==> src/rtl/dsp_rot_pkg.sv <==
// dsp_rot_pkg: shared types and helpers for the quarter-turn complex rotators
package dsp_rot_pkg;

    typedef enum logic [1:0] {SM_INIT, SM_EMPTY, SM_ONE, SM_FULL} state_t;

    typedef logic [1:0] phase_t;

    // Negate a width-bit two's complement value (sign-extended to 64 bits),
    // clamping -(most negative) to the most positive value.
    function automatic logic signed [63:0] sat_neg(input logic signed [63:0] value, input int unsigned width);
        logic signed [63:0] lim;
        lim = 64'sd1 <<< (width - 1);
        return (value == -lim) ? lim - 64'sd1 : -value;
    endfunction

endpackage

==> src/rtl/rot_j_sat.sv <==
// rot_j_sat: multiply a complex sample by j^phase (or j^-phase when conj) with saturating negation
module rot_j_sat
    import dsp_rot_pkg::*;
#(
    parameter int W = 24
) (
    input  logic         conj,
    input  phase_t       phase,
    input  logic [W-1:0] re,
    input  logic [W-1:0] im,
    output logic [W-1:0] rot_re,
    output logic [W-1:0] rot_im,
    output logic         sat
);

    localparam logic [W-1:0] MIN_VAL = {1'b1, {(W-1){1'b0}}};

    phase_t       p;
    logic [W-1:0] n_re;
    logic [W-1:0] n_im;

    // Select the quarter-turn; the sat flag fires only when a most-negative component is negated
    always_comb begin
        p      = conj ? phase_t'(2'd0 - phase) : phase;
        n_re   = W'(sat_neg(64'(signed'(re)), W));
        n_im   = W'(sat_neg(64'(signed'(im)), W));
        rot_re = (p == 2'd0) ? re : (p == 2'd1) ? n_im : (p == 2'd2) ? n_re : im;
        rot_im = (p == 2'd0) ? im : (p == 2'd1) ? re : (p == 2'd2) ? n_im : n_re;
        sat    = (p[1] && re == MIN_VAL) || ((p[1] ^ p[0]) && im == MIN_VAL);
    end

endmodule

==> src/rtl/demodulate_pos_pi_div2.sv <==
// demodulate_pos_pi_div2: rotates sample n by j^n behind a registered two-entry skid buffer
module demodulate_pos_pi_div2
    import dsp_rot_pkg::*;
#(
    parameter int G_DWIDTH = 24
) (
    input  logic                clk,
    input  logic                reset,
    input  logic                enable,
    input  logic                phase_clr,
    input  logic [G_DWIDTH-1:0] din_re,
    input  logic [G_DWIDTH-1:0] din_im,
    input  logic                din_valid,
    output logic                din_ready,
    output logic [G_DWIDTH-1:0] dout_re,
    output logic [G_DWIDTH-1:0] dout_im,
    output logic                dout_valid,
    input  logic                dout_ready,
    output logic [1:0]          phase,
    output logic                sat_event
);

    state_t              state, state_n;
    logic                accept, drain, sat, ready_n, valid_n, sat_n;
    logic [1:0]          use_phase, phase_n;
    logic [G_DWIDTH-1:0] rot_re, rot_im, skid_re, skid_im;
    logic [G_DWIDTH-1:0] out_re_n, out_im_n, skid_re_n, skid_im_n;

    rot_j_sat #(.W(G_DWIDTH)) u_rot (
        .conj   (1'b0),
        .phase  (use_phase),
        .re     (din_re),
        .im     (din_im),
        .rot_re (rot_re),
        .rot_im (rot_im),
        .sat    (sat)
    );

    // Next-state: handshake FSM, phase counter and saturation pulse; enable low flushes everything
    always_comb begin
        accept    = din_valid & din_ready;
        drain     = dout_valid & dout_ready;
        use_phase = phase_clr ? 2'd0 : phase;
        state_n   = state;
        ready_n   = din_ready;
        valid_n   = dout_valid;
        out_re_n  = dout_re;
        out_im_n  = dout_im;
        skid_re_n = skid_re;
        skid_im_n = skid_im;
        phase_n   = accept ? use_phase + 2'd1 : (phase_clr ? 2'd0 : phase);
        sat_n     = accept & sat;
        case (state)
            SM_INIT: begin
                ready_n = 1'b1;
                state_n = SM_EMPTY;
            end
            SM_EMPTY: if (accept) begin
                out_re_n = rot_re;
                out_im_n = rot_im;
                valid_n  = 1'b1;
                state_n  = SM_ONE;
            end
            SM_ONE: if (accept && !drain) begin
                skid_re_n = rot_re;
                skid_im_n = rot_im;
                ready_n   = 1'b0;
                state_n   = SM_FULL;
            end else if (accept) begin
                out_re_n = rot_re;
                out_im_n = rot_im;
            end else if (drain) begin
                valid_n = 1'b0;
                state_n = SM_EMPTY;
            end
            SM_FULL: if (drain) begin
                out_re_n = skid_re;
                out_im_n = skid_im;
                ready_n  = 1'b1;
                state_n  = SM_ONE;
            end
            default: state_n = SM_INIT;
        endcase
        if (!enable) begin
            state_n  = SM_INIT;
            ready_n  = 1'b0;
            valid_n  = 1'b0;
            phase_n  = 2'd0;
            sat_n    = 1'b0;
            out_re_n = '0;
            out_im_n = '0;
        end
    end

    // State register; skid contents are don't-care after reset but cleared for determinism
    always_ff @(posedge clk or posedge reset) begin
        if (reset) begin
            state      <= SM_INIT;
            din_ready  <= 1'b0;
            dout_valid <= 1'b0;
            dout_re    <= '0;
            dout_im    <= '0;
            skid_re    <= '0;
            skid_im    <= '0;
            phase      <= 2'd0;
            sat_event  <= 1'b0;
        end else begin
            state      <= state_n;
            din_ready  <= ready_n;
            dout_valid <= valid_n;
            dout_re    <= out_re_n;
            dout_im    <= out_im_n;
            skid_re    <= skid_re_n;
            skid_im    <= skid_im_n;
            phase      <= phase_n;
            sat_event  <= sat_n;
        end
    end

endmodule
==> config.mk <==
export PLATFORM = ihp-sg13g2
export DESIGN_NAME = demodulate_pos_pi_div2
export DESIGN_NICKNAME = d
export VERILOG_FILES = /design/src/rtl/dsp_rot_pkg.sv /design/src/rtl/rot_j_sat.sv /design/src/rtl/demodulate_pos_pi_div2.sv
export SDC_FILE = /design/constraint.sdc
export NUM_CORES = 1
export LEC_CHECK = 0
export ABC_AREA = 1
export ABC_CLOCK_PERIOD_IN_PS = 4200
export BUFFER_PORTS_ARGS = -buffer_cell sg13g2_buf_2
export CORE_ASPECT_RATIO = 0.7
export CORE_MARGIN = 20
export CORE_UTILIZATION = 64
export CTS_CLUSTER_DIAMETER = 100
export DETAILED_ROUTE_END_ITERATION = 8
export PLACE_DENSITY = 0.89
export SKIP_LAST_GASP = 1
export SYNTH_ARGS = -nofsm -noshare
export SYNTH_HDL_FRONTEND = slang
export SYNTH_SLANG_ARGS = --single-unit
==> constraint.sdc <==
create_clock -name clk -period 4.2 [get_ports clk]
set_input_delay 1.26 -clock clk [delete_from_list [all_inputs] [get_ports clk]]
set_output_delay 1.26 -clock clk [all_outputs]
set_load 0.03 [all_outputs]
==> ihp-sg13g2_excerpts/config.mk <==
# Some lines of ihp-sg13g2/config.mk
# A value set with ?= is a default, which the design's own settings replace.
export DONT_USE_CELLS += \
sg13g2_lgcp_1 \
sg13g2_sighold \
sg13g2_slgcp_1 \
sg13g2_dfrbp_2
export IO_PLACER_V ?= Metal2
export IO_PLACER_H ?= Metal3
export MIN_ROUTING_LAYER    ?= Metal2
export MAX_ROUTING_LAYER    ?= Metal5
==> ihp-sg13g2_excerpts/tech.lef <==
# Some lines of ihp-sg13g2/lef/sg13g2_tech.lef
LAYER Metal1
  TYPE ROUTING ;
  DIRECTION HORIZONTAL ;
  PITCH 0.42 ;
  WIDTH 0.16 ;
END Metal1
LAYER Metal2
  TYPE ROUTING ;
  DIRECTION VERTICAL ;
  PITCH 0.48 ;
  WIDTH 0.20 ;
END Metal2
LAYER Metal3
  TYPE ROUTING ;
  DIRECTION HORIZONTAL ;
  PITCH 0.42 ;
  WIDTH 0.20 ;
END Metal3
LAYER Metal4
  TYPE ROUTING ;
  DIRECTION VERTICAL ;
  PITCH 0.48 ;
  WIDTH 0.20 ;
END Metal4
LAYER Metal5
  TYPE ROUTING ;
  DIRECTION HORIZONTAL ;
  PITCH 0.42 ;
  WIDTH 0.20 ;
END Metal5
# Some lines of ihp-sg13g2/lef/sg13g2_stdcell.lef
SITE CoreSite
  CLASS CORE ;
  SIZE 0.48 BY 3.78 ;
END CoreSite
==> ihp-sg13g2_excerpts/setRC.tcl <==
# Some lines of ihp-sg13g2/setRC.tcl
# Resistance in kohm and capacitance in pF, per um of wire. Final timing uses extracted values instead.
set_layer_rc -layer Metal2 -resistance 2.53519E-03 -capacitance 1.69121E-04
set_layer_rc -layer Metal3 -resistance 1.54329E-03 -capacitance 1.82832E-04
set_layer_rc -layer Metal4 -resistance 6.31424E-04 -capacitance 1.66454E-04
set_layer_rc -layer Metal5 -resistance 6.84051E-04 -capacitance 8.57431E-05
set_wire_rc -signal -resistance 2.07259E-03 -capacitance 1.73072E-04
set_wire_rc -clock -resistance 2.48603E-03 -capacitance 1.44812E-04
==> ihp-sg13g2_excerpts/cells.lib <==
/* Excerpt of the cell library that the flow read, with its values unchanged. Cells: for some kinds
   of gate, the type with the most total area after synthesis of the first run. Some cells of the
   worst setup path after synthesis of the first run are included. Delay tables are given for some
   arcs of that path. Everything else is left out. */
/* ihp-sg13g2/lib/sg13g2_stdcell_typ_1p20V_25C.lib */
library (sg13g2_stdcell_typ_1p20V_25C) {
  delay_model : table_lookup;
  capacitive_load_unit (1,pf);
  leakage_power_unit : "1pW";
  time_unit : "1ns";
  voltage_unit : "1V";
  nom_temperature : 25;
  nom_voltage : 1.2;
  operating_conditions (sg13g2_stdcell_typ_1p20V_25C) {
    process : 1;
    temperature : 25;
    voltage : 1.2;
  }
  lu_table_template (TIMING_DELAY_7x7ds1) {
    variable_1 : input_net_transition;
    variable_2 : total_output_net_capacitance;
  }
  cell (sg13g2_a21oi_1) {
    area : 9.072;
    cell_leakage_power : 114.477;
    pin (Y) {
      direction : "output";
      function : "!((A1*A2)+B1)";
    }
    pin (A1) {
      direction : "input";
      capacitance : 0.00301392;
    }
    pin (A2) {
      direction : "input";
      capacitance : 0.00304949;
    }
    pin (B1) {
      direction : "input";
      capacitance : 0.00287829;
    }
  }
  cell (sg13g2_dfrbpq_1) {
    area : 48.9888;
    cell_leakage_power : 510.516;
    pin (Q) {
      direction : "output";
      function : "IQ";
    }
    pin (CLK) {
      direction : "input";
      capacitance : 0.00276968;
    }
    pin (D) {
      direction : "input";
      capacitance : 0.00141962;
    }
    pin (RESET_B) {
      direction : "input";
      capacitance : 0.00508666;
    }
    ff (IQ,IQN) {
      clear : "RESET_B'";
      clocked_on : "CLK";
      next_state : "D";
    }
  }
  cell (sg13g2_nand2_1) {
    area : 7.2576;
    cell_leakage_power : 81.2456;
    pin (Y) {
      direction : "output";
      function : "!(A*B)";
    }
    pin (A) {
      direction : "input";
      capacitance : 0.00288593;
    }
    pin (B) {
      direction : "input";
      capacitance : 0.00297812;
    }
  }
  cell (sg13g2_nand2_2) {
    area : 10.8864;
    pin (Y) {
      direction : "output";
      function : "!(A*B)";
      timing () {
        related_pin : "A";
        timing_sense : negative_unate;
        timing_type : combinational;
        cell_rise (TIMING_DELAY_7x7ds1) {
          index_1 ("0.0186, 0.0966, 0.174, 0.3294, 0.6408, 1.263, 2.5074");
          index_2 ("0.001, 0.0468, 0.078, 0.1296, 0.216, 0.36, 0.6");
          values ( \
            "0.0204448, 0.0866931, 0.130066, 0.201709, 0.321519, 0.521535, 0.854174", \
            "0.0389719, 0.129352, 0.17423, 0.246253, 0.366263, 0.566894, 0.898911", \
            "0.0479238, 0.162963, 0.213153, 0.287989, 0.408361, 0.608127, 0.94122", \
            "0.0586559, 0.215349, 0.278572, 0.365618, 0.493871, 0.696396, 1.0294", \
            "0.0700427, 0.290943, 0.376267, 0.490198, 0.644725, 0.866484, 1.20814", \
            "0.0791267, 0.387389, 0.510154, 0.665455, 0.870482, 1.14542, 1.53377", \
            "0.0791996, 0.503868, 0.678895, 0.90381, 1.19155, 1.56492, 2.05927" \
          );
        }
      }
    }
    pin (A) {
      direction : "input";
      capacitance : 0.00559162;
    }
    pin (B) {
      direction : "input";
      capacitance : 0.00571313;
    }
  }
  cell (sg13g2_nor3_2) {
    area : 16.3296;
    pin (Y) {
      direction : "output";
      function : "!(A+B+C)";
      timing () {
        related_pin : "C";
        timing_sense : negative_unate;
        timing_type : combinational;
        cell_rise (TIMING_DELAY_7x7ds1) {
          index_1 ("0.0186, 0.0966, 0.174, 0.3294, 0.6408, 1.263, 2.5074");
          index_2 ("0.001, 0.0468, 0.078, 0.1296, 0.216, 0.36, 0.6");
          values ( \
            "0.0462979, 0.253526, 0.390759, 0.617562, 0.997037, 1.62928, 2.68308", \
            "0.0695274, 0.282839, 0.420789, 0.648393, 1.02916, 1.66096, 2.71514", \
            "0.0837911, 0.313448, 0.451341, 0.678827, 1.05892, 1.69223, 2.74592", \
            "0.103388, 0.372808, 0.514885, 0.74282, 1.1224, 1.75539, 2.80949", \
            "0.131708, 0.469908, 0.631673, 0.872589, 1.25616, 1.88833, 2.94145", \
            "0.171893, 0.606864, 0.806901, 1.08925, 1.50625, 2.1514, 3.20189", \
            "0.229713, 0.794729, 1.05377, 1.40776, 1.91268, 2.63493, 3.73142" \
          );
        }
      }
    }
    pin (A) {
      direction : "input";
      capacitance : 0.00575969;
    }
    pin (B) {
      direction : "input";
      capacitance : 0.0057518;
    }
    pin (C) {
      direction : "input";
      capacitance : 0.00557185;
    }
  }
  cell (sg13g2_o21ai_1) {
    area : 9.072;
    cell_leakage_power : 126.64;
    pin (Y) {
      direction : "output";
      function : "!((A1+A2)*B1)";
    }
    pin (A1) {
      direction : "input";
      capacitance : 0.00337155;
    }
    pin (A2) {
      direction : "input";
      capacitance : 0.0033406;
    }
    pin (B1) {
      direction : "input";
      capacitance : 0.00320963;
    }
  }
}
# Word level (Yosys, flattened, before mapping)
# Cells that the tools add are included.
# classes
addsub	3
eq_ne	20
muxes	39
bitwise_logic	4
n_reduce_logical	12
# ops
op	count
2-to-1 mux 24 bit	16
one-hot mux 24 bit (3 select lines)	2
equality test 24 bit (second input constant)	4
negation 24 bit	2
2-to-1 mux 2 bit	9
inequality test 3 bit (second input constant)	6
2-to-1 mux 1 bit	9
inequality test 4 x 1 -> 1 bit (second input constant)	2
inequality test 4 bit (second input constant)	2
one-hot mux 2 bit (4 select lines)	1
equality test 2 bit (second input constant)	3
AND reduction 3 bit	2
AND reduction 5 bit	1
equality test 2 x 1 -> 1 bit (second input constant)	2
zero test 2 bit	2
AND reduction 4 bit	1
bitwise AND 1 bit	3
logical AND 1 bit	3
inequality test 3 x 1 -> 1 bit (second input constant)	1
one-hot mux 1 bit (3 select lines)	1
adder 2 x 1 -> 2 bit (second input constant)	1
one-hot mux 1 bit (2 select lines)	1
AND reduction 2 bit	1
zero test 1 bit	1
other kinds (2)	2
# totals
ff_bits	103
input_bits	54
out_inout_bits	53
elab_cells	87

# Logic depth before layout (Yosys ltp)
# Gate-level depths: netlist of the first run.
# logic_depth
depth_word	9
mapped_depth	19
depth_no_buf	17

# Cells and area by module
# A second synthesis of the first run with hierarchy kept.
# unflattened
hier_cells	1009
hier_area_um2	13269.6
# by_module_without_submodules
module	n_inst	cells_each	area_each_um2
demodulate_pos_pi_div2	1	537	9124.6
rot_j_sat	1	472	4145.0

# Worst setup path after synthesis of the first run
# Ideal clock, no wire load.
# synth_path
path_kind	input-to-reg
startpoint	input din_im[0]
endpoint	register dout_re[19]
t_arrival_ps	2827
required_time_ps	4083
slack_ps	1255
stages	17
path_buffers	2
cell_sequence	nor2_2 > nand4_1 > buf_4 > nor3_2 > nand4_1 > nor3_2 > nand3_1 > nor3_2 > nand2_2 > buf_8 > o21ai_1 > nand2_1 > nand2_1 > nand2_2 > nand2_2 > nand2b_2 > nand2_2
# synth_via
elab_chain_len	8
# synth_lines
item	line	rtl
start: declaration	demodulate_pos_pi_div2.sv:12	input logic [G_DWIDTH-1:0] din_im,
negation 24 bit / equality test 24 bit (equally long branches)	dsp_rot_pkg.sv:13	return (value == -lim) ? lim - 64'sd1 : -value;
2-to-1 mux 24 bit (*)	dsp_rot_pkg.sv:13	
2-to-1 mux 24 bit (*) (2 in a row)	rot_j_sat.sv:27	rot_re = (p == 2'd0) ? re : (p == 2'd1) ? n_im : (p == 2'd2) ? n_re : im;
2-to-1 mux 24 bit (*)	demodulate_pos_pi_div2.sv:58, demodulate_pos_pi_div2.sv:69	
2-to-1 mux 24 bit	demodulate_pos_pi_div2.sv:64	SM_ONE: if (accept && !drain) begin
one-hot mux 24 bit (3 select lines) (*)	demodulate_pos_pi_div2.sv:53	case (state)
2-to-1 mux 24 bit (*)	demodulate_pos_pi_div2.sv:84	if (!enable) begin
end signal: assignment	demodulate_pos_pi_div2.sv:111	dout_re <= out_re_n;
end: declaration	demodulate_pos_pi_div2.sv:15	output logic [G_DWIDTH-1:0] dout_re,
# Every way passes the cells marked *; elsewhere a longest branch is shown, timed or not. The select of a mux whose other input is x is not followed.
# A chain may end at the register's enable or synchronous reset.

# Worst setup path after layout of the first run
# layout_path
startpoint	input din_re[0]
endpoint	register dout_re[9]
# layout_via
elab_chain_len	9
# layout_lines
item	line	rtl
start: declaration	demodulate_pos_pi_div2.sv:11	input logic [G_DWIDTH-1:0] din_re,
negation 24 bit / equality test 24 bit (equally long branches)	dsp_rot_pkg.sv:13	
2-to-1 mux 24 bit (*)	dsp_rot_pkg.sv:13	
2-to-1 mux 24 bit (*) (3 in a row)	rot_j_sat.sv:27	
2-to-1 mux 24 bit (*)	demodulate_pos_pi_div2.sv:58, demodulate_pos_pi_div2.sv:69	
2-to-1 mux 24 bit	demodulate_pos_pi_div2.sv:64	
one-hot mux 24 bit (3 select lines) (*)	demodulate_pos_pi_div2.sv:53	
2-to-1 mux 24 bit (*)	demodulate_pos_pi_div2.sv:84	
# Marks and branches as above.

# The excerpt's cells in the synthesized netlist of the first run
# synth_cell_usage
cell	count	area_um2
dfrbpq_1	103	5045.8
nand2_1	333	2416.8
o21ai_1	82	743.9
a21oi_1	79	716.7
nand2_2	27	293.9
nor3_2	9	147.0
other types (25)	388	3656.0
total	1021	13020.1

# Slew, load and delay along the worst setup path after synthesis of the first run
# Ideal clock, no wire load.
# synth_path_start
path_kind	input-to-reg
port_arrival_ns	1.2600
# synth_path_arcs
cell	pins	edge_in_out	input_transition_ns	output_load_pF	cell_delay_ns
nor2_2	A to Y	fall to rise	0.0000	0.0139	0.0713
nand4_1	A to Y	rise to fall	0.0729	0.0036	0.0962
buf_4	A to X	fall to fall	0.0847	0.0165	0.1050
nor3_2	C to Y	fall to rise	0.0298	0.0162	0.1186
nand4_1	A to Y	rise to fall	0.1368	0.0133	0.1996
nor3_2	C to Y	fall to rise	0.1903	0.0110	0.1370
nand3_1	A to Y	rise to fall	0.1276	0.0133	0.1613
nor3_2	C to Y	fall to rise	0.1442	0.0145	0.1442
nand2_2	A to Y	rise to fall	0.1412	0.0225	0.1190
buf_8	A to X	fall to fall	0.0958	0.0346	0.1118
o21ai_1	B1 to Y	fall to rise	0.0309	0.0059	0.0474
nand2_1	A to Y	rise to fall	0.0977	0.0028	0.0624
nand2_1	A to Y	fall to rise	0.0438	0.0057	0.0444
nand2_2	A to Y	rise to fall	0.0405	0.0085	0.0512
nand2_2	A to Y	fall to rise	0.0415	0.0057	0.0334
nand2b_2	B to Y	rise to fall	0.0266	0.0055	0.0398
nand2_2	A to Y	fall to rise	0.0332	0.0014	0.0246
# synth_path_end
t_arrival_ns	2.8272
required_time_ns	4.0827
slack_ns	1.2554

==> results of run 1 <==
==> cell usage in the layout (no fill, tap or decap), drive strengths merged, types with 2 or more instances in the layout <==
cell / instances
inv: 83
dfrbpq: 103
buf: 214
nand2: 360
a221oi: 2
nand2b: 37
nor3: 20
a21oi: 81
nor2: 84
nor2b: 7
xor2: 2
nand4: 19
xnor2: 19
a21o: 2
mux2: 16
o21ai: 82
and2: 3
nand3: 47
==> power by group <==
group | switching (uW) | internal, uW
Sequential | 150 | 1930
Clock | 303 | 577
Combinational | 762 | 432
Total | 1220 | 2940
==> final cells by class <==
type,count,area (um2),area share [%]
timing repair buffer,197,1646,11.16
inverter,74,410.1,2.782
clock buffer,17,749.3,5.084
sequential,103,5046,34.23
multi-input combinational,783,6840,46.41
clock inverter,9,48.99,0.3323
==> kinds of logic after synthesis <==
kind of cell    Yosys count  synth area share, %
xor+xnor                 21                2.341
flops                   103                38.75
buf+inv                 135                8.710
simple gates            578                36.02
mux                      16                2.230
compound gates          168                11.94
==> final timing paths <==
path                                to  slack [ns]         from  cells after the start
setup / recovery            dout_re[9]        0.62    din_re[0]                     18
hold / removal             dout_im[12]        0.29  dout_im[12]                      2
setup reg to reg           dout_re[20]        1.95     phase[0]                     14
hold reg to reg            dout_im[12]        0.29  dout_im[12]                      2
max in group asynchronous  skid_im[23]        2.18        reset                      5
min in group asynchronous   dout_re[9]        1.33        reset                      2
==> sequential cells by signal, summed over array words and instances (netlist names) <==
signal      count
din_ready       1
dout_im        24
skid_re        24
dout_valid      1
dout_re        24
phase           2
skid_im        24
sat_event       1
state           2
==> layer usage <==
layer / vias to the layer above / wire length, um
Metal5: - / 64
Metal3: 277 / 15120
Metal4: 10 / 1409
Metal2: 3400 / 13800
Metal1: 3667 / -
==> stage by stage <==
step,cell area [um2],worst slack [ns],instances
after floorplan,13020,0.9604,1021
after global placement,13940,0.4792,1157
after detailed placement,13940,0.4225,1157
after CTS,14740,0.7391,1183
after global routing,14740,0.4048,1183
final,14740,0.6153,1183
==> critical path: stages <==
cell	delay [ns]
sg13g2_buf_2	0.09
sg13g2_nor2_2	0.12
sg13g2_nand4_1	0.30
sg13g2_nor3_2	0.25
sg13g2_nand3_1	0.21
sg13g2_nor3_2	0.16
sg13g2_nand3_1	0.28
sg13g2_nor3_2	0.21
sg13g2_nand2_2	0.12
sg13g2_buf_1	0.14
sg13g2_buf_1	0.17
sg13g2_nand2_1	0.08
sg13g2_nand2_1	0.05
sg13g2_nand3_1	0.07
sg13g2_nand2_2	0.08
sg13g2_nand2_1	0.05
sg13g2_nand2b_1	0.08
sg13g2_nand2_1	0.04
==> impl_metrics.csv, run 1 <==
group,metric,value,unit
power,power.static_leakage,0.3758,uW
clock_tree,cts_tree,"done",
grt,grt_util_metal4,0.2098,%
synth,synth_area_leader_cell,"sg13g2_dfrbpq_1",
final_layout,final_layout_size_suffix_gt1_share,14.79,%
floorplanning,dieWidth,210.5,um
run_status,run_status,"finished with violations",
grt,busiest_layer,"Metal2",
synth,netlist_area,13020,um2
synth,seq_area_frac_synth,38.75,%
sta,fanout_violations,1,
sta,final_hold_viol_count,0,
routing,vias,7354,
synth,synthTopCellsByCount,"333 x sg13g2_nand2_1, 103 x sg13g2_dfrbpq_1, 82 x sg13g2_nor2_1, 82 x sg13g2_o21ai_1, 79 x sg13g2_a21oi_1",
floorplanning,floorplan.tapcells,0,
sta,layout_worst_path_cycle_share,85.35,%
sta,max_freq,279.0,MHz
clock_tree,worst_setup_hold_path_clk_slew,0.03,ns
sta,maxSlewHeadroom,71.75,%
critical_path,worstPathArrival,3.77,ns
placed_design,port_buffers,106,
power,pwr_density_cell,281.8,nW/um2
clock_tree,cts_setup_buffers,0,
sta,finalMaxSlewViolations,0,
synth,post_synth_num_cell_types,31,
synth,ys.warnings.count,1,
grt,global_route_wire_length_before_repair,47.10,mm
min_path,hold_path.class,"flip-flop to flip-flop",
final_layout,nNetsFinal,1230,
placed_design,routabilityCongestion,0.5619,
synth,synth.area.top_cells,"sg13g2_dfrbpq_1 39%, sg13g2_nand2_1 19%, sg13g2_o21ai_1 5.7%",
critical_path,timing.setup.critical_path_class,"input port to flip-flop",
synth,netlist.area_leader.share,38.75,%
final_layout,area_delta_synth_final,13.21,%
grt,grt_max_degree,17,
clock_tree,cts-buffers-inserted,17,
sta,timing.hold.ws,0.2894,ns
clock_tree,clock_sinks,103,
clock_tree,clkLatencyLatePin,0.31,ns
floorplanning,placeableCoreArea,19270,um2
synth,synth.most_common_cell,"sg13g2_nand2_1",
run_status,violations_in_the_final_reports,"max-fanout violations",
final_layout,post-route-util,76.50,%
sta,tns,0,ns
grt,grt_antenna_before_repair,0,
synth,synth_cells,1021,
routing,avgRoutedWirePerCell,25.69,um
floorplanning,io_pins,107,
critical_path,cp-start-kind,"input port",
sta,finalSetupViolCount,0,
floorplanning,die-height,159.3,um
synth,synth.avg_cell_area,12.75,um2
routing,detail_route_antenna_nets,0,
grt,global_route.usage.metal3,21.36,%
synth,syn_nets,1075,
sta,min_period,3.585,ns
power,report.power.total,4154,uW
critical_path,cp.required,4.39,ns
synth,synth-seq-cells,103,
final_layout,antenna-diode-count,0,
clock_tree,cts_buffer_depth,2,
routing,drt_pass1_iterations,5,
floorplanning,row_count,30,
critical_path,timing.critical_path.fanout_max,8,
routing,detail_route.vias_per_cell,6.216,
synth,ys.flop_type,"sg13g2_dfrbpq_1",
routing,route.final.wire_length,30.40,mm
routing,drt_iter0_drc,485,
grt,grtUsagemetal2,26.69,%
critical_path,critical_path.endpoint_type,"flip-flop",
grt,first_global_vias,7314,
grt,grt_overflow_total,0,
floorplanning,start_util,67.57,%
clock_tree,cts-hold-fix-buffers,0,
placed_design,dpl.hpwl,23.94,mm
sta,setup_repair_after_global_routing_missed_its_margin,"no",
power,ir_drop,5.518,mV
flow_run,timing.max_cap.violations,0,
grt,grtUsageTotal,11.93,%
clock_tree,clk_root_buffer_cell,"sg13g2_buf_8",
sta,clock_skew,0.01479,ns
final_layout,fill_cells,886,
routing,drc,0,
clock_tree,cts-htree-levels,4,
floorplanning,die_area,33540,um2
sta,worst-slew-pin-transition,0.7083,ns
clock_tree,cts_resized,0,
No activity file was read; power rests on OpenSTA's default activity.
==> inputs of run 2 (changes only) <==
--- a/config.mk
+++ b/config.mk
@@ -13,6 +13,7 @@
 export CORE_UTILIZATION = 64
 export CTS_CLUSTER_DIAMETER = 100
 export DETAILED_ROUTE_END_ITERATION = 8
+export MAX_ROUTING_LAYER = Metal4
 export PLACE_DENSITY = 0.89
 export SKIP_LAST_GASP = 1
 export SYNTH_ARGS = -nofsm -noshare
==> run 2 against run 1 <==
The flow still finishes with violations (max-fanout violations). Count of clock-buffer cells in the layout is the same. Worst hold slack is essentially flat. First-iteration DRC count shrank 2.1%. Final area is the same. Cell count is the same. Sequential cell count is the same. Sequential power is essentially flat. Largest power group unchanged. Critical path depth shrank 2. Via count shrank 0.14%.
==> impl_metrics.csv, run 2 (synthesis results as in run 1) <==
group,metric,value,unit
floorplanning,placeableCoreArea,19270,um2
final_layout,mostFrequentLayoutCells,"333 x sg13g2_nand2_1, 106 x sg13g2_buf_2, 103 x sg13g2_dfrbpq_1",
min_path,min-delay-start,"dout_im[14]",
critical_path,worst-path-buf-inv,3,
critical_path,master_of_the_slowest_instance_on_the_critical_path,"sg13g2_nand4_1",
critical_path,worstPathArrival,3.75,ns
critical_path,r2r_slack,1.97,ns
grt,grtUsageTotal,16.56,%
routing,route.final.wire_length,30.36,mm
routing,detail_route_antenna_nets,0,
run_status,run_status,"finished with violations",
run_status,violations_in_the_final_reports,"max-fanout violations",
critical_path,critical_path.reg2reg.endpoint,"dout_re[20]",
min_path,worstHoldPathCells,2,
clock_tree,clk_root_buffer_cell,"sg13g2_buf_8",
grt,grt_max_degree,17,
routing,vias,7344,
critical_path,cp.required,4.36,ns
power,power.static_leakage,0.3758,uW
floorplanning,io_pins,107,
sta,finalMaxSlewViolations,0,
clock_tree,cts-hold-fix-buffers,0,
grt,first_global_vias,7355,
flow_run,timing.max_cap.violations,0,
final_layout,fill_cells,886,
critical_path,critical_path.endpoint_type,"flip-flop",
routing,drc,0,
sta,worst-slew-pin-transition,0.6767,ns
placed_design,port_buffers,106,
grt,global_route_wire_length_before_repair,47.24,mm
floorplanning,floorplan.tapcells,0,
min_path,hold_end,"dout_im[14]",
routing,avgRoutedWirePerCell,25.66,um
placed_design,place_inst,1157,
final_layout,fin_area,14740,um2
critical_path,worst_path_dominant_cell_family,"simple AND/OR/NAND/NOR gates",
critical_path,timing.critical_path.cells,"buf_2 -> nor2_2 -> nand4_1 -> nor3_2 -> nand3_1 -> nor3_2 -> nand3_1 -> nor3_2 -> nand2_2 -> buf_1 -> buf_1 -> nand2_1 -> nand2_1 -> nand4_1 -> nor2_1 -> o21ai_1",
floorplanning,start_util,67.57,%
grt,grt_overflow_total,0,
critical_path,reg2regPathDepth,14,
routing,drt_iter0_drc,475,
sta,tns,0,ns
placed_design,routabilityCongestion,0.7014,
sta,finalSetupViolCount,0,
power,pwr_density_cell,281.7,nW/um2
critical_path,worstSetupPathDepth,16,
routing,detail_route.vias_per_cell,6.208,
clock_tree,cts-htree-levels,4,
critical_path,cpPeakStageDelay,0.31,ns
critical_path,timing.setup.critical_path_class,"input port to flip-flop",
sta,maxSlewHeadroom,73.01,%
critical_path,timing.critical_path.fanout_max,8,
critical_path,rr_startpoint,"phase[0]",
sta,clock_skew,0.01382,ns
sta,fanout_violations,1,
clock_tree,cts_setup_buffers,0,
sta,final_hold_viol_count,0,
floorplanning,row_count,30,
floorplanning,dieWidth,210.5,um
critical_path,cp-start-kind,"input port",
clock_tree,worst_setup_hold_path_clk_slew,0.03,ns
final_layout,stdcell_count,1183,
critical_path,critical-path-top-cell-by-count,"sg13g2_nor3_2",
routing,drt_pass1_iterations,5,
sta,layout_worst_path_cycle_share,85.38,%
final_layout,nNetsFinal,1230,
clock_tree,cts_resized,0,
sta,setup_repair_after_global_routing_missed_its_margin,"no",
final_layout,final-seq-area,5046,um2
final_layout,final_layout_size_suffix_gt1_share,14.79,%
sta,min_period,3.586,ns
sta,max_freq,278.9,MHz
clock_tree,cts_tree,"done",
final_layout,area_delta_synth_final,13.21,%
final_layout,layout_commonest_cell,"sg13g2_nand2_1",
final_layout,antenna-diode-count,0,
clock_tree,clock_sinks,103,
power,ir_drop,5.512,mV
grt,grt_antenna_before_repair,0,
placed_design,dpl.hpwl,23.94,mm
clock_tree,clkLatencyLatePin,0.31,ns
clock_tree,cts-buffers-inserted,17,
min_path,hold_path.class,"flip-flop to flip-flop",
placed_design,place_area,13940,um2
clock_tree,cts_buffer_depth,2,
floorplanning,die-height,159.3,um
final_layout,multi_input_comb_area,6840,um2
floorplanning,die_area,33540,um2
## run 2: where the power goes
group	internal, uW	total (uW)	switching, uW
sequential	1930	2080	150
combinational	432	1190	762
clock	577	881	303
total	2940	4150	1210
## run 2: worst reg2reg max path, delay by kind of cell, from the launching register on
family / cells / stage delay, ns
AND/OR/NAND/NOR: 9 / 1.15
AO/OA/AOI/OAI: 1 / 0.09
flip-flops: 1 / 0.20
buffers and inverters: 4 / 0.69
## run 2: area by class of cell
| cell class | count | area share [%] |
|---|---|---|
| Multi-Input combinational cell | 783 | 46.41 |
| Sequential cell | 103 | 34.23 |
| Timing Repair Buffer | 197 | 11.16 |
| Clock buffer | 17 | 5.084 |
| Inverter | 74 | 2.782 |
| Clock inverter | 9 | 0.3323 |
## run 2: worst max-delay path by stage
stage	slack [ns]	end	from
finish	0.61	dout_im[17]	din_re[0]
global route	0.41	dout_im[17]	din_re[0]
CTS	0.74	dout_im[17]	din_re[0]
detailed placement	0.42	dout_im[17]	din_re[0]
global placement	0.48	dout_re[17]	din_re[0]
floorplan	0.96	din_ready	reset
## run 2: through the flow
| step | setup slack [ns] | power, uW | utilization, % | hold slack (ns) |
|---|---|---|---|---|
| 3_5_place_dp | 0.4225 | 3270 | 72.35 | 0.2813 |
| 3_3_place_gp | 0.4792 | 3227 | 72.35 | 0.2815 |
| 6_report | 0.6139 | 4153 | 76.50 | 0.2894 |
| 4_1_cts | 0.7391 | 4160 | 76.50 | 0.2913 |
| 2_1_floorplan | 0.9604 | 2891 | - | 0.2756 |
| 5_1_grt | 0.4084 | 4344 | 76.50 | 0.3042 |
## run 2: per-layer routing
metal | share of wire (%) | vias up | wire, um | global-route usage [%]
Metal1 | - | 3665 | - | -
Metal5 | 0 | - | 0 | -
Metal2 | 45 | 3414 | 13800 | 26.63
Metal4 | 4.5 | 0 | 1370 | 0.2885
Metal3 | 50 | 265 | 15190 | 21.35
==> inputs of run 3 (changes only) <==
--- a/config.mk
+++ b/config.mk
@@ -5,12 +5,12 @@
 export SDC_FILE = /design/constraint.sdc
 export NUM_CORES = 1
 export LEC_CHECK = 0
-export ABC_AREA = 1
+export ABC_AREA = 0
 export ABC_CLOCK_PERIOD_IN_PS = 4200
 export BUFFER_PORTS_ARGS = -buffer_cell sg13g2_buf_2
 export CORE_ASPECT_RATIO = 0.7
 export CORE_MARGIN = 20
-export CORE_UTILIZATION = 64
+export CORE_UTILIZATION = 65
 export CTS_CLUSTER_DIAMETER = 100
 export DETAILED_ROUTE_END_ITERATION = 8
 export MAX_ROUTING_LAYER = Metal4
==> run 3 against run 2 <==
First-iteration DRC count rose by 89%. Synthesized cell count is 2.9% higher. Non-clock buffer count up 36. Register-to-register slack worse by 0.04 ns. The run still ends with max-fanout violations unresolved. Power fell by 34%.
==> impl_metrics.csv, run 3 <==
group,metric,value,unit
critical_path,r2r_slack,1.93,ns
synth,synth.area.top_cells,"sg13g2_dfrbpq_1 36%, sg13g2_o21ai_1 12%, sg13g2_a21oi_1 6.1%",
routing,route.final.wire_length,38.96,mm
final_layout,multi_input_comb_area,7755,um2
final_layout,nNetsFinal,1234,
routing,drc,0,
final_layout,stdcell_count,1187,
clock_tree,clock_sinks,103,
critical_path,cp-start-kind,"input port",
final_layout,mostFrequentLayoutCells,"182 x sg13g2_o21ai_1, 127 x sg13g2_buf_1, 106 x sg13g2_buf_2",
critical_path,critical_path.reg2reg.endpoint,"dout_re[3]",
grt,first_global_vias,8442,
sta,setup_repair_after_global_routing_missed_its_margin,"no",
routing,vias,8967,
sta,maxSlewHeadroom,77.16,%
placed_design,place_inst,1161,
synth,synth_area_leader_cell,"sg13g2_dfrbpq_1",
critical_path,critical_path.endpoint_type,"flip-flop",
clock_tree,cts-hold-fix-buffers,0,
critical_path,timing.critical_path.fanout_max,8,
synth,syn_nets,1105,
power,ir_drop,8.131,mV
grt,grtUsageTotal,20.04,%
floorplanning,dieWidth,215.9,um
final_layout,final_layout_size_suffix_gt1_share,11.63,%
sta,finalMaxSlewViolations,0,
clock_tree,cts_setup_buffers,0,
final_layout,fin_area,15720,um2
grt,grt_overflow_total,0,
floorplanning,io_pins,107,
flow_run,timing.max_cap.violations,0,
routing,detail_route.vias_per_cell,7.554,
critical_path,timing.critical_path.cells,"buf_2 -> nor4_2 -> nand4_1 -> nor3_2 -> buf_1 -> buf_1 -> o21ai_1 -> a221oi_1 -> a221oi_1 -> o21ai_1",
clock_tree,cts-htree-levels,4,
grt,grt_antenna_before_repair,0,
min_path,hold_path.class,"flip-flop to flip-flop",
floorplanning,placeableCoreArea,20590,um2
critical_path,crit_path_start,"din_re[0]",
placed_design,routabilityCongestion,0.7746,
placed_design,dpl.hpwl,30.85,mm
critical_path,master_of_the_slowest_instance_on_the_critical_path,"sg13g2_nand4_1",
sta,finalSetupViolCount,0,
synth,synth-seq-cells,103,
synth,netlist.area_leader.share,35.85,%
power,report.power.total,2738,uW
floorplanning,row_count,31,
routing,avgRoutedWirePerCell,32.83,um
synth,synth_cells,1051,
sta,final_hold_viol_count,0,
min_path,min-delay-start,"skid_im[13]",
floorplanning,start_util,68.37,%
floorplanning,die-height,163.1,um
run_status,run_status,"finished with violations",
critical_path,rr_startpoint,"phase[1]",
critical_path,worstPathArrival,3.55,ns
clock_tree,worst_setup_hold_path_clk_slew,0.03,ns
clock_tree,cts_buffer_depth,2,
sta,layout_worst_path_cycle_share,80.81,%
placed_design,place_area,14920,um2
run_status,violations_in_the_final_reports,"max-fanout violations",
clock_tree,cts-buffers-inserted,17,
sta,fin_ws,0.8058,ns
sta,clock_skew,0.009720,ns
final_layout,final-seq-area,5046,um2
synth,netlist_area,14070,um2
final_layout,area_delta_synth_final,11.67,%
synth,synth.avg_cell_area,13.39,um2
routing,detail_route_antenna_nets,0,
critical_path,cpPeakStageDelay,0.58,ns
floorplanning,floorplan.tapcells,0,
synth,ys.flop_type,"sg13g2_dfrbpq_1",
critical_path,reg2regPathDepth,9,
synth,ys.warnings.count,1,
placed_design,port_buffers,106,
min_path,worstHoldPathCells,2,
synth,synth.most_common_cell,"sg13g2_o21ai_1",
clock_tree,cts_resized,0,
grt,global_route_wire_length_before_repair,58.98,mm
min_path,hold_end,"skid_im[13]",
synth,post_synth_num_cell_types,33,
final_layout,fill_cells,904,
routing,drt_iter0_drc,896,
clock_tree,clk_root_buffer_cell,"sg13g2_buf_8",
synth,synthTopCellsByCount,"182 x sg13g2_o21ai_1, 103 x sg13g2_dfrbpq_1, 94 x sg13g2_a21oi_1",
routing,drt_pass1_iterations,5,
sta,max_freq,294.6,MHz
grt,grt_max_degree,17,
sta,tns,0,ns
placed_design,placement.setup.worst_slack,0.6696,ns
sta,worst-slew-pin-transition,0.5728,ns
power,power.static_leakage,0.4048,uW
power,pwr_density_cell,174.2,nW/um2
floorplanning,die_area,35210,um2
critical_path,timing.setup.critical_path_class,"input port to flip-flop",
sta,fanout_violations,1,
final_layout,antenna-diode-count,0,
sta,min_period,3.394,ns
synth,seq_area_frac_synth,35.85,%
critical_path,cp.required,4.36,ns
clock_tree,cts_tree,"done",
final_layout,layout_commonest_cell,"sg13g2_o21ai_1",
clock_tree,clkLatencyLatePin,0.30,ns
-- run 3: cell types whose count changed in the layout (fill, tap and decap cells not counted), sizes merged, moves of 15 or more --
cell,change
a21o,+36
a221oi,+25
a22oi,+22
and2,+22
and4,+21
buf,+36
inv,-31
nand2,-283
nand2b,-15
nor4,+27
o21ai,+100
xnor2,-17
-- run 3: cells by family (layout without fill, tap and decap cells) --
logic type / count (synthesis) / count (layout) / synth area share (%)
buffers and inverters: 166 / 302 / 9.050
AO/OA/AOI/OAI: 364 / 364 / 25.78
flip-flops: 103 / 103 / 35.85
XOR/XNOR: 4 / 4 / 0.4126
multiplexers: 13 / 13 / 1.676
AND/OR/NAND/NOR: 401 / 401 / 27.23
-- run 3: worst max path at each step --
stage / to / slack [ns] / cells after the start
2_1_floorplan: din_ready / 0.96 / 1
3_3_place_gp: skid_im[6] / 0.81 / 10
3_5_place_dp: dout_im[6] / 0.67 / 10
4_1_cts: dout_im[6] / 1.0 / 10
5_1_grt: dout_im[6] / 0.79 / 10
6_report: dout_im[6] / 0.81 / 10
-- run 3: stage by stage --
step / hold WS [ns] / util [%]
6_report: 0.2848 / 76.34
5_1_grt: 0.2941 / 76.34
4_1_cts: 0.2857 / 76.34
3_5_place_dp: 0.2760 / 72.47
3_3_place_gp: 0.2689 / 72.47
2_1_floorplan: 0.2610 / -
-- run 3: power breakdown --
group          switching (uW)  internal (uW)  total [uW]
clock                     291            577         868
sequential               41.7           1470        1510
combinational             240            123         363
-- run 3: cell type report --
cell class	count	area share (%)
Multi-Input combinational cell	782	49.34
Sequential cell	103	32.11
Timing Repair Buffer	233	11.98
Clock buffer	17	4.768
Inverter	43	1.489
Clock inverter	9	0.3117
-- run 3: routing by layer --
| metal | GRT usage, % | routed length (um) | vias to the layer above |
|---|---|---|---|
| Metal1 | - | - | 4099 |
| Metal2 | 33.44 | 16320 | 4082 |
| Metal3 | 24.86 | 18690 | 786 |
| Metal4 | 0.4799 | 3953 | 0 |
| Metal5 | - | 0 | - |
-- run 3: worst max-delay path, delay by kind of cell --
| family | cells | cell delay, ns |
|---|---|---|
| AOI/OAI and AO/OA | 4 | 0.54 |
| and+or+nand+nor | 3 | 1.19 |
| buffers and inverters | 3 | 0.56 |
